===== src/rtl/pipeline_pkg.sv =====
// Shared pipeline definitions: branch-operation codes and the sequencing action
// chosen each cycle by the hazard/redirect controller.
package pipeline_pkg;

    localparam logic [4:0] BR_NEVER = 5'b00000;
    localparam logic [4:0] BR_BEQ   = 5'b01000;
    localparam logic [4:0] BR_BNE   = 5'b01001;
    localparam logic [4:0] BR_BLT   = 5'b01100;
    localparam logic [4:0] BR_BGE   = 5'b01101;
    localparam logic [4:0] BR_BLTU  = 5'b01110;
    localparam logic [4:0] BR_BGEU  = 5'b01111;

    // Unconditional jumps are any code with the top bit set (1xxxx).
    localparam logic [4:0] BR_ALWAYS = 5'b10000;

    typedef enum logic [1:0] {
        ActRun      = 2'd0,
        ActStall    = 2'd1,
        ActRedirect = 2'd2,
        ActFreeze   = 2'd3
    } action_e;

    function automatic logic is_jump(input logic [4:0] brop);
        return brop[4];
    endfunction

endpackage


===== src/rtl/sat_counter.sv =====
// Saturating up-counter with synchronous reset and clear; clear beats increment.
module sat_counter #(
    parameter int unsigned W = 32
) (
    input  logic         clk,
    input  logic         rst,
    input  logic         clr,
    input  logic         inc,
    output logic [W-1:0] q
);

    logic [W-1:0] r_q;

    always_ff @(posedge clk) begin
        if (rst || clr) begin
            r_q <= '0;
        end else if (inc && (r_q != '1)) begin
            r_q <= r_q + W'(1);
        end
    end

    assign q = r_q;

endmodule


===== src/rtl/hazard_redirect_ctrl.sv =====
// Pipeline sequencing controller: picks FREEZE/REDIRECT/STALL/RUN each cycle, drives PC and
// pipeline-register enables/flushes, and tracks per-stage valid bits and perf counters.
module hazard_redirect_ctrl
    import pipeline_pkg::*;
#(
    parameter int unsigned CNT_W = 32
) (
    input  logic             clk,
    input  logic             rst,
    input  logic             Freeze,
    input  logic             NextPCSrc,
    input  logic [4:0]       EXBrOp,
    input  logic             EXMemRead,
    input  logic [4:0]       EXrd,
    input  logic [4:0]       IDrs1,
    input  logic [4:0]       IDrs2,
    input  logic             CntClr,
    output logic             PCSel,
    output logic             PCWrite,
    output logic             IFIDWrite,
    output logic             IFIDFlush,
    output logic             IDEXWrite,
    output logic             IDEXFlush,
    output logic [1:0]       LastAction,
    output logic [CNT_W-1:0] BranchCnt,
    output logic [CNT_W-1:0] TakenCnt,
    output logic [CNT_W-1:0] StallCnt
);

    logic    r_id_valid;
    logic    r_ex_valid;
    action_e r_last_action;

    action_e w_action;
    logic    w_load_use;
    logic    w_br_inc;
    logic    w_taken_inc;
    logic    w_stall_inc;

    assign w_load_use = r_id_valid && r_ex_valid && EXMemRead && (EXrd != 5'd0) &&
                        ((EXrd == IDrs1) || (EXrd == IDrs2));

    // Redirect is checked before stall so a wrong-path load-use hazard is dropped.
    always_comb begin
        if (Freeze) begin
            w_action = ActFreeze;
        end else if (r_ex_valid && NextPCSrc) begin
            w_action = ActRedirect;
        end else if (w_load_use) begin
            w_action = ActStall;
        end else begin
            w_action = ActRun;
        end
    end

    always_comb begin
        PCSel     = 1'b0;
        PCWrite   = 1'b0;
        IFIDWrite = 1'b0;
        IFIDFlush = 1'b0;
        IDEXWrite = 1'b0;
        IDEXFlush = 1'b0;
        if (rst) begin
            // Let the PC take its reset value while both pipeline registers load NOPs.
            PCWrite   = 1'b1;
            IFIDFlush = 1'b1;
            IDEXFlush = 1'b1;
        end else begin
            unique case (w_action)
                ActRun: begin
                    PCWrite   = 1'b1;
                    IFIDWrite = 1'b1;
                    IDEXWrite = 1'b1;
                end
                ActStall: begin
                    IDEXWrite = 1'b1;
                    IDEXFlush = 1'b1;
                end
                ActRedirect: begin
                    PCSel     = 1'b1;
                    PCWrite   = 1'b1;
                    IFIDWrite = 1'b1;
                    IDEXWrite = 1'b1;
                    IFIDFlush = 1'b1;
                    IDEXFlush = 1'b1;
                end
                ActFreeze: begin
                end
                default: begin
                end
            endcase
        end
    end

    always_ff @(posedge clk) begin
        if (rst) begin
            r_id_valid    <= 1'b0;
            r_ex_valid    <= 1'b0;
            r_last_action <= ActRun;
        end else begin
            r_last_action <= w_action;
            unique case (w_action)
                ActRun: begin
                    r_ex_valid <= r_id_valid;
                    r_id_valid <= 1'b1;
                end
                ActStall: begin
                    r_ex_valid <= 1'b0;
                end
                ActRedirect: begin
                    r_id_valid <= 1'b0;
                    r_ex_valid <= 1'b0;
                end
                ActFreeze: begin
                end
                default: begin
                end
            endcase
        end
    end

    assign LastAction = r_last_action;

    // The action is FREEZE whenever Freeze is high, so these are already frozen out.
    assign w_br_inc    = (w_action != ActFreeze) && r_ex_valid && (EXBrOp != BR_NEVER);
    assign w_taken_inc = (w_action == ActRedirect);
    assign w_stall_inc = (w_action == ActStall);

    sat_counter #(.W(CNT_W)) u_branch_cnt (
        .clk (clk),
        .rst (rst),
        .clr (CntClr),
        .inc (w_br_inc),
        .q   (BranchCnt)
    );

    sat_counter #(.W(CNT_W)) u_taken_cnt (
        .clk (clk),
        .rst (rst),
        .clr (CntClr),
        .inc (w_taken_inc),
        .q   (TakenCnt)
    );

    sat_counter #(.W(CNT_W)) u_stall_cnt (
        .clk (clk),
        .rst (rst),
        .clr (CntClr),
        .inc (w_stall_inc),
        .q   (StallCnt)
    );

endmodule


===== config.mk =====
export PLATFORM = asap7
export DESIGN_NAME = hazard_redirect_ctrl
export DESIGN_NICKNAME = d
export VERILOG_FILES = /design/src/rtl/pipeline_pkg.sv /design/src/rtl/sat_counter.sv /design/src/rtl/hazard_redirect_ctrl.sv
export SDC_FILE = /design/constraint.sdc
export NUM_CORES = 1
export LEC_CHECK = 0
export ABC_AREA = 1
export BUFFER_PORTS_ARGS = -buffer_cell BUFx2_ASAP7_75t_R
export CAP_MARGIN = 20
export CELL_PAD_IN_SITES_DETAIL_PLACEMENT = 0
export CELL_PAD_IN_SITES_GLOBAL_PLACEMENT = 1
export CORE_ASPECT_RATIO = 0.7
export CORE_UTILIZATION = 48
export CORNER = BC
export DETAILED_ROUTE_END_ITERATION = 7
export PLACE_DENSITY = 0.86
export SYNTH_ARGS = -nofsm -noshare
export SYNTH_HDL_FRONTEND = slang
export SYNTH_SLANG_ARGS = --single-unit

===== constraint.sdc =====
# times in ps, capacitances in fF
create_clock -name clk -period 490 [get_ports clk]
set_input_delay 0 -clock clk [delete_from_list [all_inputs] [get_ports clk]]
set_output_delay 0 -clock clk [all_outputs]
set_load 3 [all_outputs]

==> results_dict.tcl, run 1 <==
set metrics [dict create \
    hold_path.class "in -> reg" \
    numCtsBuffers 9 \
    drtPass1Iterations 3 \
    fin_crit_ps 280 \
    wirelength_mm 2.14 \
    grt_max_degree 34 \
    cts_max_level 3 \
    yosysTopAreaCellShare_pct 27.8 \
    diodes 0 \
    rows 45 \
    total_power_uw 560 \
    yosysWarnings 1 \
    fillers 1216 \
    power.internal_uw 422 \
    nNetsFinal 1071 \
    outcome "finished clean" \
    clkTransAtPathRegs_ps 25 \
    maxSlewHeadroom_pct 59.6 \
    clk_latency_ps 51 \
    worstReg2RegStart "u_branch_cnt.q[0]" \
    ys_types 27 \
    ys_seq_area_share_pct 27.8 \
    crit_start "u_branch_cnt.q[0]" \
    combPwrFrac_pct 8.7 \
    cts_max_path_buffers 2 \
    grt_pass1_vias 6875 \
    cts.sinks 100 \
    rr_worst_depth 10 \
    cp_data_required_time_ps 533 \
    cts_resized 0 \
    sw_frac_of_total_pct 24.7 \
    via_per_inst 6.69 \
    fin_tns_setup_ps 0 \
    drc 0 \
    grt_setup_unrepaired "false" \
    r2r-end "u_branch_cnt.q[17]" \
    die_h_um 14.4 \
    port_buffers 129 \
    io_pins 130 \
    die-area_um2 283 \
    p_leak_uw 0.0704 \
    cts_tree "built" \
    grt.overflow.total 0 \
    hpwl_mm 1.68 \
    p_seq_share_pct 54.7 \
    start_util_pct 49.0 \
    vias 7623 \
    postSynthCellCount 915 \
    synth.avg_cell_area_um2 0.115 \
    synth_area_leaders "DFFHQNx1 28%, NAND2x1 12%, NOR2x1 12%" \
    hold_buffers 8 \
    maxCapViolCount 0 \
    worstPathArrival_ps 322 \
    start_kind "flip-flop" \
    ys_ff_latch 100 \
    final-setup-viol-count 0 \
    fmax_ghz 3.57 \
    core_area_um2 215 \
    p_sw_uw 139 \
    crit_path_end "u_branch_cnt.q[17]" \
    regToRegSetupSlack_ps 210 \
    critPathKind "reg -> reg" \
    seqCellArea_um2 29.2 \
    root_buffer "BUFx4" \
    grt_pass1_wl_mm 3.39 \
    dieWidth_um 19.7 \
    power.density_nw_per_um2 4750 \
    synthesis.nets 941 \
    place_congestion 0.584 \
    drt_iter0_drc 72 \
    wire_per_inst_um 1.88 \
    syn_area_um2 105 \
    crit_path_end_kind "flip-flop" \
    track_usage_pct 9.23 \
    synthToLayoutAreaGrowth_pct 12.3 \
    ant_nets 0 \
    worstMarginPinSlew_ps 129 \
    power.clock.fraction_pct 36.7 \
    multiInputGateArea_um2 67.3 \
    yosys.area.top_type "DFFHQNx1" \
    fin_hold_ws_ps 5.55 \
    final_cell_mix "147 x NOR2x1, 147 x NAND2x1, 137 x BUFx2, 132 x INVx1, 100 x DFFHQNx1" \
    path_max_fanout 30 \
    clock_skew_ps 4.20 \
    cts_setup_buffers 0 \
    maxSlewViolCount 0 \
    drive_gt1_share_pct 27.1 \
    vdd_drop_max_uv 1880 \
    timing.final.hold_violations 0 \
    post-route-period-util_pct 57.1 \
]
worst max-delay path, cell delays in order, from the launching register on:
cell	delay, ps
DFFHQNx1	51
OR4x1	34
NOR2x1	25
NAND2x1	14
OAI21x1	11
BUFx3	38
INVx1	11
BUFx3	36
NAND2x1	24
NAND2x1	10
NOR2x1	9
worst min-delay path by stage:
stage	slack, ps	end	startpoint	cells after the start
final	6	u_stall_cnt.q[1]	CntClr	5
after global routing	6	u_stall_cnt.q[1]	CntClr	5
after CTS	4	LastAction[0]	EXMemRead	7
after detailed placement	18	LastAction[1]	rst	2
after global placement	18	LastAction[1]	rst	2
after floorplan	-4	LastAction[1]	rst	1
sequential cells by signal, indices dropped and copies added (netlist names):
register        flops
u_taken_cnt.q      32
r_ex_valid          1
LastAction          2
u_stall_cnt.q      32
u_branch_cnt.q     32
r_id_valid          1
power groups by stage:
stage	clock network [uW]	logic [uW]	registers [uW]
2_1_floorplan	0	36.3	319
3_3_place_gp	0	47.1	319
3_5_place_dp	0	47.2	319
4_1_cts	209	48.7	306
5_1_grt	217	50.7	307
6_report	206	48.5	306
cell type report:
cell class                 count  share of cell area (%)
clock buffer                  12                    1.45
clock inverter                 4                   0.272
inverter                     142                    5.41
multi-input combinational    649                    57.0
sequential                   100                    24.7
tap                           90                    2.22
timing repair buffer         143                    8.91
routing by layer:
| metal | GRT usage [%] | up-vias | share of wire [%] | wire length, um |
|---|---|---|---|---|
| M3 | 14.7 | 398 | 39 | 844 |
| M2 | 25.6 | 4026 | 48 | 1020 |
| M4 | 3.51 | 69 | 11 | 231 |
| M7 | 0 | - | 0 | 0 |
| M5 | 1.67 | 0 | 2.0 | 43 |
| M1 | - | 3130 | - | - |
| M6 | 0 | 0 | 0 | 0 |
cells by family (layout without fill, tap and decap cells):
group,Yosys count,count (layout),synth area share (%)
AND/OR/NAND/NOR,448,448,41.0
buffers and inverters,166,301,8.21
AO/OA/AOI/OAI,159,159,16.6
flip-flops,100,100,27.8
XOR/XNOR,42,42,6.42
synth_stat cells:
| master | instances |
|---|---|
| XOR2x2 | 34 |
| DFFHQNx1 | 100 |
| AND2x4 | 1 |
| BUFx3 | 5 |
| AOI211x1 | 1 |
| AOI221x1 | 1 |
| NOR3x1 | 14 |
| AO21x1 | 30 |
| XOR2x1 | 1 |
| INVx1 | 133 |
| XNOR2x2 | 7 |
| AOI21x1 | 68 |
| AND4x1 | 8 |
| AND2x2 | 35 |
| NAND3x1 | 24 |
| NOR2x2 | 8 |
| NAND2x2 | 5 |
| BUFx2 | 13 |
| OR4x1 | 14 |
| OAI21x1 | 33 |
| AND3x1 | 45 |
| NAND2x1 | 147 |
| BUFx6f | 6 |
| INVx2 | 8 |
| NOR2x1 | 147 |
| OA21x2 | 26 |
| INVx4 | 1 |
per-stage QoR:
step / std cells / worst slack [ps] / instance area (um2) / util [%]
global route: 1140 / 197 / 118 / 55.0
finish: 1140 / 210 / 118 / 55.0
floorplan: 915 / 270 / 105 / -
detailed placement: 1116 / 210 / 115 / 53.8
global placement: 1116 / 212 / 115 / 53.8
CTS: 1140 / 210 / 118 / 55.0
Power figures use the tool's default switching activity.
==> inputs of run 2 (changes only) <==
- CORE_UTILIZATION: 48 -> 45
- PLACE_DENSITY: 0.86 -> 0.81
- clock period: 490 -> 260 ps (I/O delays scaled with it)
==> run 2 against run 1 <==
Sequential cell count unchanged. Combinational power increased by 94%. Die area grew 5.9%. Register-to-register slack got worse by 190 ps. Cell count is 2.0% higher. Count of clock-buffer cells in the layout increased by 1. Fmax grew 16%. Highest routed layer unchanged. Critical path depth stayed put. Largest cell class unchanged. Sequential power grew 89%. Largest power group unchanged. Clock skew shrank 0.45 ps.
==> results_dict.tcl, run 2 (synthesis gave the netlist of run 1 again) <==
set metrics [dict create \
    outcome "finished clean" \
    start_kind "flip-flop" \
    hold_path.class "in -> reg" \
    core_area_um2 231 \
    grt.overflow.total 0 \
    grt_pass1_vias 6928 \
    drive_gt1_share_pct 28.4 \
    die-area_um2 300 \
    placed_area_um2 117 \
    cts.sinks 100 \
    worstPathArrival_ps 280 \
    wire_per_inst_um 1.92 \
    finalInstanceArea_um2 120 \
    crit_path_end_kind "flip-flop" \
    cts_max_level 3 \
    rows 47 \
    ant_nets 0 \
    track_usage_pct 9.34 \
    synthToLayoutAreaGrowth_pct 14.3 \
    vdd_drop_max_uv 3850 \
    grt_setup_unrepaired "false" \
    place_congestion 0.608 \
    drc 0 \
    cts_max_path_buffers 2 \
    nNetsFinal 1090 \
    dpl.cell_count 1137 \
    port_buffers 129 \
    fmax_ghz 4.15 \
    path_max_fanout 13 \
    numCtsBuffers 9 \
    dieWidth_um 20.3 \
    cts_tree "built" \
    fin_tns_setup_ps 0 \
    clkTransAtPathRegs_ps 23 \
    vias 7743 \
    die_h_um 14.8 \
    grt_max_degree 33 \
    p_leak_uw 0.0732 \
    fin_crit_ps 241 \
    maxSlewViolCount 0 \
    drtPass1Iterations 3 \
    maxCapViolCount 0 \
    final_cell_mix "147 x NOR2x1, 147 x NAND2x1, 139 x BUFx2, 132 x INVx1, 100 x DFFHQNx1" \
    cp_data_required_time_ps 298 \
    fin_hold_ws_ps 8.09 \
    io_pins 130 \
    hpwl_mm 1.79 \
    drt_iter0_drc 131 \
    timing.final.hold_violations 0 \
    wirelength_mm 2.23 \
    grt_pass1_wl_mm 3.54 \
    diodes 0 \
    maxSlewHeadroom_pct 65.5 \
    critPathKind "reg -> reg" \
    clk_latency_ps 51 \
    stdcell_count 1163 \
    via_per_inst 6.66 \
    post-route-period-util_pct 92.8 \
    clock_skew_ps 3.74 \
    root_buffer "BUFx4" \
    total_power_uw 1070 \
    final-setup-viol-count 0 \
    start_util_pct 45.5 \
    worstMarginPinSlew_ps 110 \
    power.density_nw_per_um2 8920 \
]
==> run 2: worst max-delay path, stage by stage (launching register included) <==
cell,delay (ps)
DFFHQNx1,54
NOR2x2,21
NAND2x2,17
NOR2x2,18
AND2x4,21
NAND2x2,17
INVx2,9
NOR2x2,18
BUFx6f,23
NAND2x1,10
AOI21x1,8
==> run 2: area by class of cell <==
class / count / area (um2)
clock inverter: 3 / 0.277
inverter: 142 / 6.39
timing repair buffer: 162 / 12.4
multi-input combinational: 649 / 67.3
tap: 94 / 2.74
clock buffer: 13 / 1.82
fill: 1375 / 111
sequential: 100 / 29.2
==> run 2: power by group <==
| group | internal, uW | switching (uW) | total (uW) |
|---|---|---|---|
| logic | 41.6 | 52.4 | 94.1 |
| registers | 576 | 0.671 | 577 |
| clock network | 187 | 212 | 399 |
| total | 805 | 266 | 1070 |
==> run 2: timing repair <==
action,4_1_cts,5_1_grt
setup buffers,0,0
hold buffers,10,0
resized for setup,0,0
endpoints found under the hold margin,15,0
==> run 2: per-layer routing <==
metal / track usage [%] / vias up / wire (um)
M7: 0 / - / 0
M6: 0 / 0 / 0
M5: 1.91 / 0 / 61
M4: 3.83 / 74 / 241
M3: 14.5 / 399 / 856
M2: 25.8 / 4102 / 1070
M1: - / 3168 / -
==> run 2: final timing paths <==
| path | start | endpoint | slack, ps | cells past startpoint |
|---|---|---|---|---|
| worst max register to register | u_stall_cnt.q[0] | u_stall_cnt.q[20] | 19 | 10 |
| worst min-delay path | EXBrOp[4] | u_branch_cnt.q[18] | 8 | 6 |
| worst max-delay path | u_stall_cnt.q[0] | u_stall_cnt.q[20] | 19 | 10 |
| worst min register to register | u_branch_cnt.q[31] | u_branch_cnt.q[31] | 37 | 1 |
==> run 2: through the flow <==
step           setup WS [ps]  util [%]
3_3_place_gp            27.1      50.8
6_report                18.8      52.0
5_1_grt                 9.70      52.0
4_1_cts                 21.1      52.0
2_1_floorplan           40.0         -
3_5_place_dp            25.4      50.8
==> inputs of run 3 (changes only) <==
- CORE_MARGIN: default -> 0.75
- PLACE_DENSITY: 0.81 -> 0.8
- SYNTH_HIERARCHICAL: default -> 1
- SYNTH_MINIMUM_KEEP_SIZE: default -> 0
==> run 3 against run 2 <==
Count of clock-buffer cells in the layout unchanged. Core utilization decreased by 1.1 points. Synthesized cell count increased by 17%. Synthesized area increased by 14%. Via count increased by 15%. Design area increased by 11%. Die area increased by 5.9%. Non-clock buffer count increased by 2.
==> results_dict.tcl, run 3 <==
set metrics [dict create \
    outcome "finished clean" \
    grt_max_degree 21 \
    worstPathArrival_ps 286 \
    clkTransAtPathRegs_ps 23 \
    ys_ff_latch 100 \
    fmax_ghz 4.13 \
    start_kind "flip-flop" \
    ys_seq_area_share_pct 24.4 \
    grt.overflow.total 0 \
    core_area_um2 262 \
    vias 8943 \
    start_util_pct 45.5 \
    worstReg2RegStart "u_taken_cnt/q[3]" \
    worstMarginPinSlew_ps 116 \
    finalInstanceArea_um2 134 \
    wirelength_mm 2.71 \
    hp-start "CntClr" \
    regToRegSetupSlack_ps 18 \
    synth_compound_area_share_pct 18.0 \
    ys.flop_type "DFFHQNx1" \
    synth_area_leaders "DFFHQNx1 24%, NOR2x1 16%, NAND2x1 15%" \
    drtPass1Iterations 3 \
    synthesis.nets 1094 \
    dr_wl_m3_mm 1.09 \
    cts.sinks 100 \
    fillers 1477 \
    fin_tns_setup_ps 0 \
    postSynthCellCount 1068 \
    min_path_cells 5 \
    sw_frac_of_total_pct 24.9 \
    rows 50 \
    final-setup-viol-count 0 \
    power.clock.fraction_pct 36.4 \
    drt_iter0_drc 160 \
    multiInputGateArea_um2 80.2 \
    r2r-end "u_taken_cnt/q[4]" \
    io_pins 130 \
    whs_endpoint "u_taken_cnt/q[19]" \
    syn_area_um2 119 \
    dr_wl_m4_um 267 \
    drive_gt1_share_pct 24.6 \
    port_buffers 129 \
    vdd_drop_max_uv 3680 \
    wire_per_inst_um 2.06 \
    cp_data_required_time_ps 303 \
    diodes 0 \
    total_power_uw 1050 \
    root_buffer "BUFx4" \
    grt_pass1_wl_mm 4.20 \
    synth_common_cells "217 x NOR2x1, 203 x NAND2x1, 151 x INVx1, 100 x DFFHQNx1, 90 x AOI21x1" \
    maxSlewViolCount 0 \
    placed_area_um2 131 \
    drc 0 \
    seqCellArea_um2 29.2 \
    clk_latency_ps 51 \
    dieWidth_um 21.0 \
    numCtsBuffers 9 \
    final_cell_mix "217 x NOR2x1, 203 x NAND2x1, 151 x INVx1, 142 x BUFx2, 100 x DFFHQNx1" \
    place_congestion 0.604 \
    final_util_pct 50.9 \
    p_leak_uw 0.0775 \
    combPwrFrac_pct 8.4 \
    crit_path_end_kind "flip-flop" \
    hpwl_mm 2.23 \
    p_sw_uw 261 \
    cts_tree "built" \
    synth.most_common_cell "NOR2x1" \
    highest_layer "M5" \
    clock_skew_ps 4.37 \
    synth.avg_cell_area_um2 0.112 \
    die_h_um 15.1 \
    synth_xor_area_share_pct 2.26 \
    cts_setup_buffers 0 \
    yosysWarnings 35 \
    timing.final.hold_violations 0 \
    async_reset_ff_share_pct 0 \
    track_usage_pct 10.5 \
    synthSimpleGateAreaFrac_pct 46.9 \
    yosysTopAreaCellShare_pct 24.4 \
    synth_comb_area_leader "simple AND/OR/NAND/NOR gates" \
    post-route-period-util_pct 93.2 \
    power.internal_uw 786 \
    rr_worst_depth 7 \
    synthAdderAreaFrac_pct 0 \
    layout_setup_ws_ps 17.7 \
    fin_crit_ps 242 \
    ys_types 27 \
    via_per_inst 6.78 \
    nNetsFinal 1242 \
    ant_nets 0 \
    cts_max_path_buffers 2 \
    critPathKind "reg -> reg" \
    hold_path.class "in -> reg" \
    die-area_um2 317 \
    wl_m2_mm 1.30 \
    yosys.area.top_type "DFFHQNx1" \
    p_seq_share_pct 55.1 \
    grt_pass1_vias 8002 \
    final_common_cell "NOR2x1" \
    path_max_fanout 12 \
    power.density_nw_per_um2 7850 \
    maxCapViolCount 0 \
    synthToLayoutAreaGrowth_pct 11.8 \
    cts_max_level 3 \
    dp_slack_ps 21.1 \
    grt_setup_unrepaired "false" \
    maxSlewHeadroom_pct 63.9 \
]
-- run 3: changes by cell type after synthesis, moves of 11 or more --
cell,delta
NOR2x1,+70
NAND2x1,+56
OAI21x1,+34
XOR2x2,-27
AOI21x1,+22
AO21x1,-18
INVx1,+18
NAND2x2,+16
AND3x1,-14
NAND3x1,-13
NOR2x2,+13
NOR3x1,+11
OR4x1,-11
-- run 3: power by group through the flow --
stage / clock (uW) / combinational (uW) / sequential, uW
after global placement: 0 / 84.6 / 601
after CTS: 391 / 88.7 / 577
final: 382 / 88.4 / 577
after floorplan: 0 / 63.3 / 601
after detailed placement: 0 / 84.9 / 601
after global routing: 405 / 92.6 / 578
-- run 3: area by class of cell --
type	count	share of cell area, %
Clock buffer	13	1.30
Clock inverter	2	0.131
Inverter	157	5.23
Multi-Input combinational cell	784	60.1
Sequential cell	100	21.8
Tap cell	100	2.18
Timing Repair Buffer	164	9.26
-- run 3: cells by family after synthesis --
group | count (synthesis)
simple gates | 578
compound gates | 190
buf+inv | 184
flops | 100
xor+xnor | 16
-- run 3: worst max path at each step --
stage,from,to,slack (ps),cells after the start
after detailed placement,u_branch_cnt/q[0],u_branch_cnt/q[26],21,7
after global placement,u_stall_cnt/q[3],u_stall_cnt/q[26],24,7
final,u_taken_cnt/q[3],u_taken_cnt/q[4],18,7
after floorplan,r_ex_valid,u_stall_cnt/q[16],4,13
after global routing,u_taken_cnt/q[3],u_taken_cnt/q[4],7,7
after CTS,u_taken_cnt/q[3],u_taken_cnt/q[4],21,7
-- run 3: routing by layer --
layer	track usage, %	vias to the layer above
M2	29.4	4828
M3	17.2	462
M5	1.96	0
M1	-	3574
M7	0	-
M6	0	0
M4	3.28	79
-- run 3: through the flow --
step | hold WS, ps | cells
after detailed placement | 20.2 | 1294
after global placement | 20.1 | 1294
after CTS | 0.546 | 1320
after floorplan | -5.27 | 1068
final | 2.11 | 1320
after global routing | 2.48 | 1320
-- run 3: repair_timing --
action,4_1_cts,5_1_grt
hold buffers,11,0
setup endpoints to repair,0,0
hold endpoints to repair,4,0
resized for setup,0,0
-- run 3: critical path: stages (launching register included) --
cell and delay [ps]:
DFFHQNx1 52, NOR2x1 25, NAND2x2 23, NOR2x2 22, NAND2x2 22, OAI21x1 36
OR2x4 39, AOI21x1 9
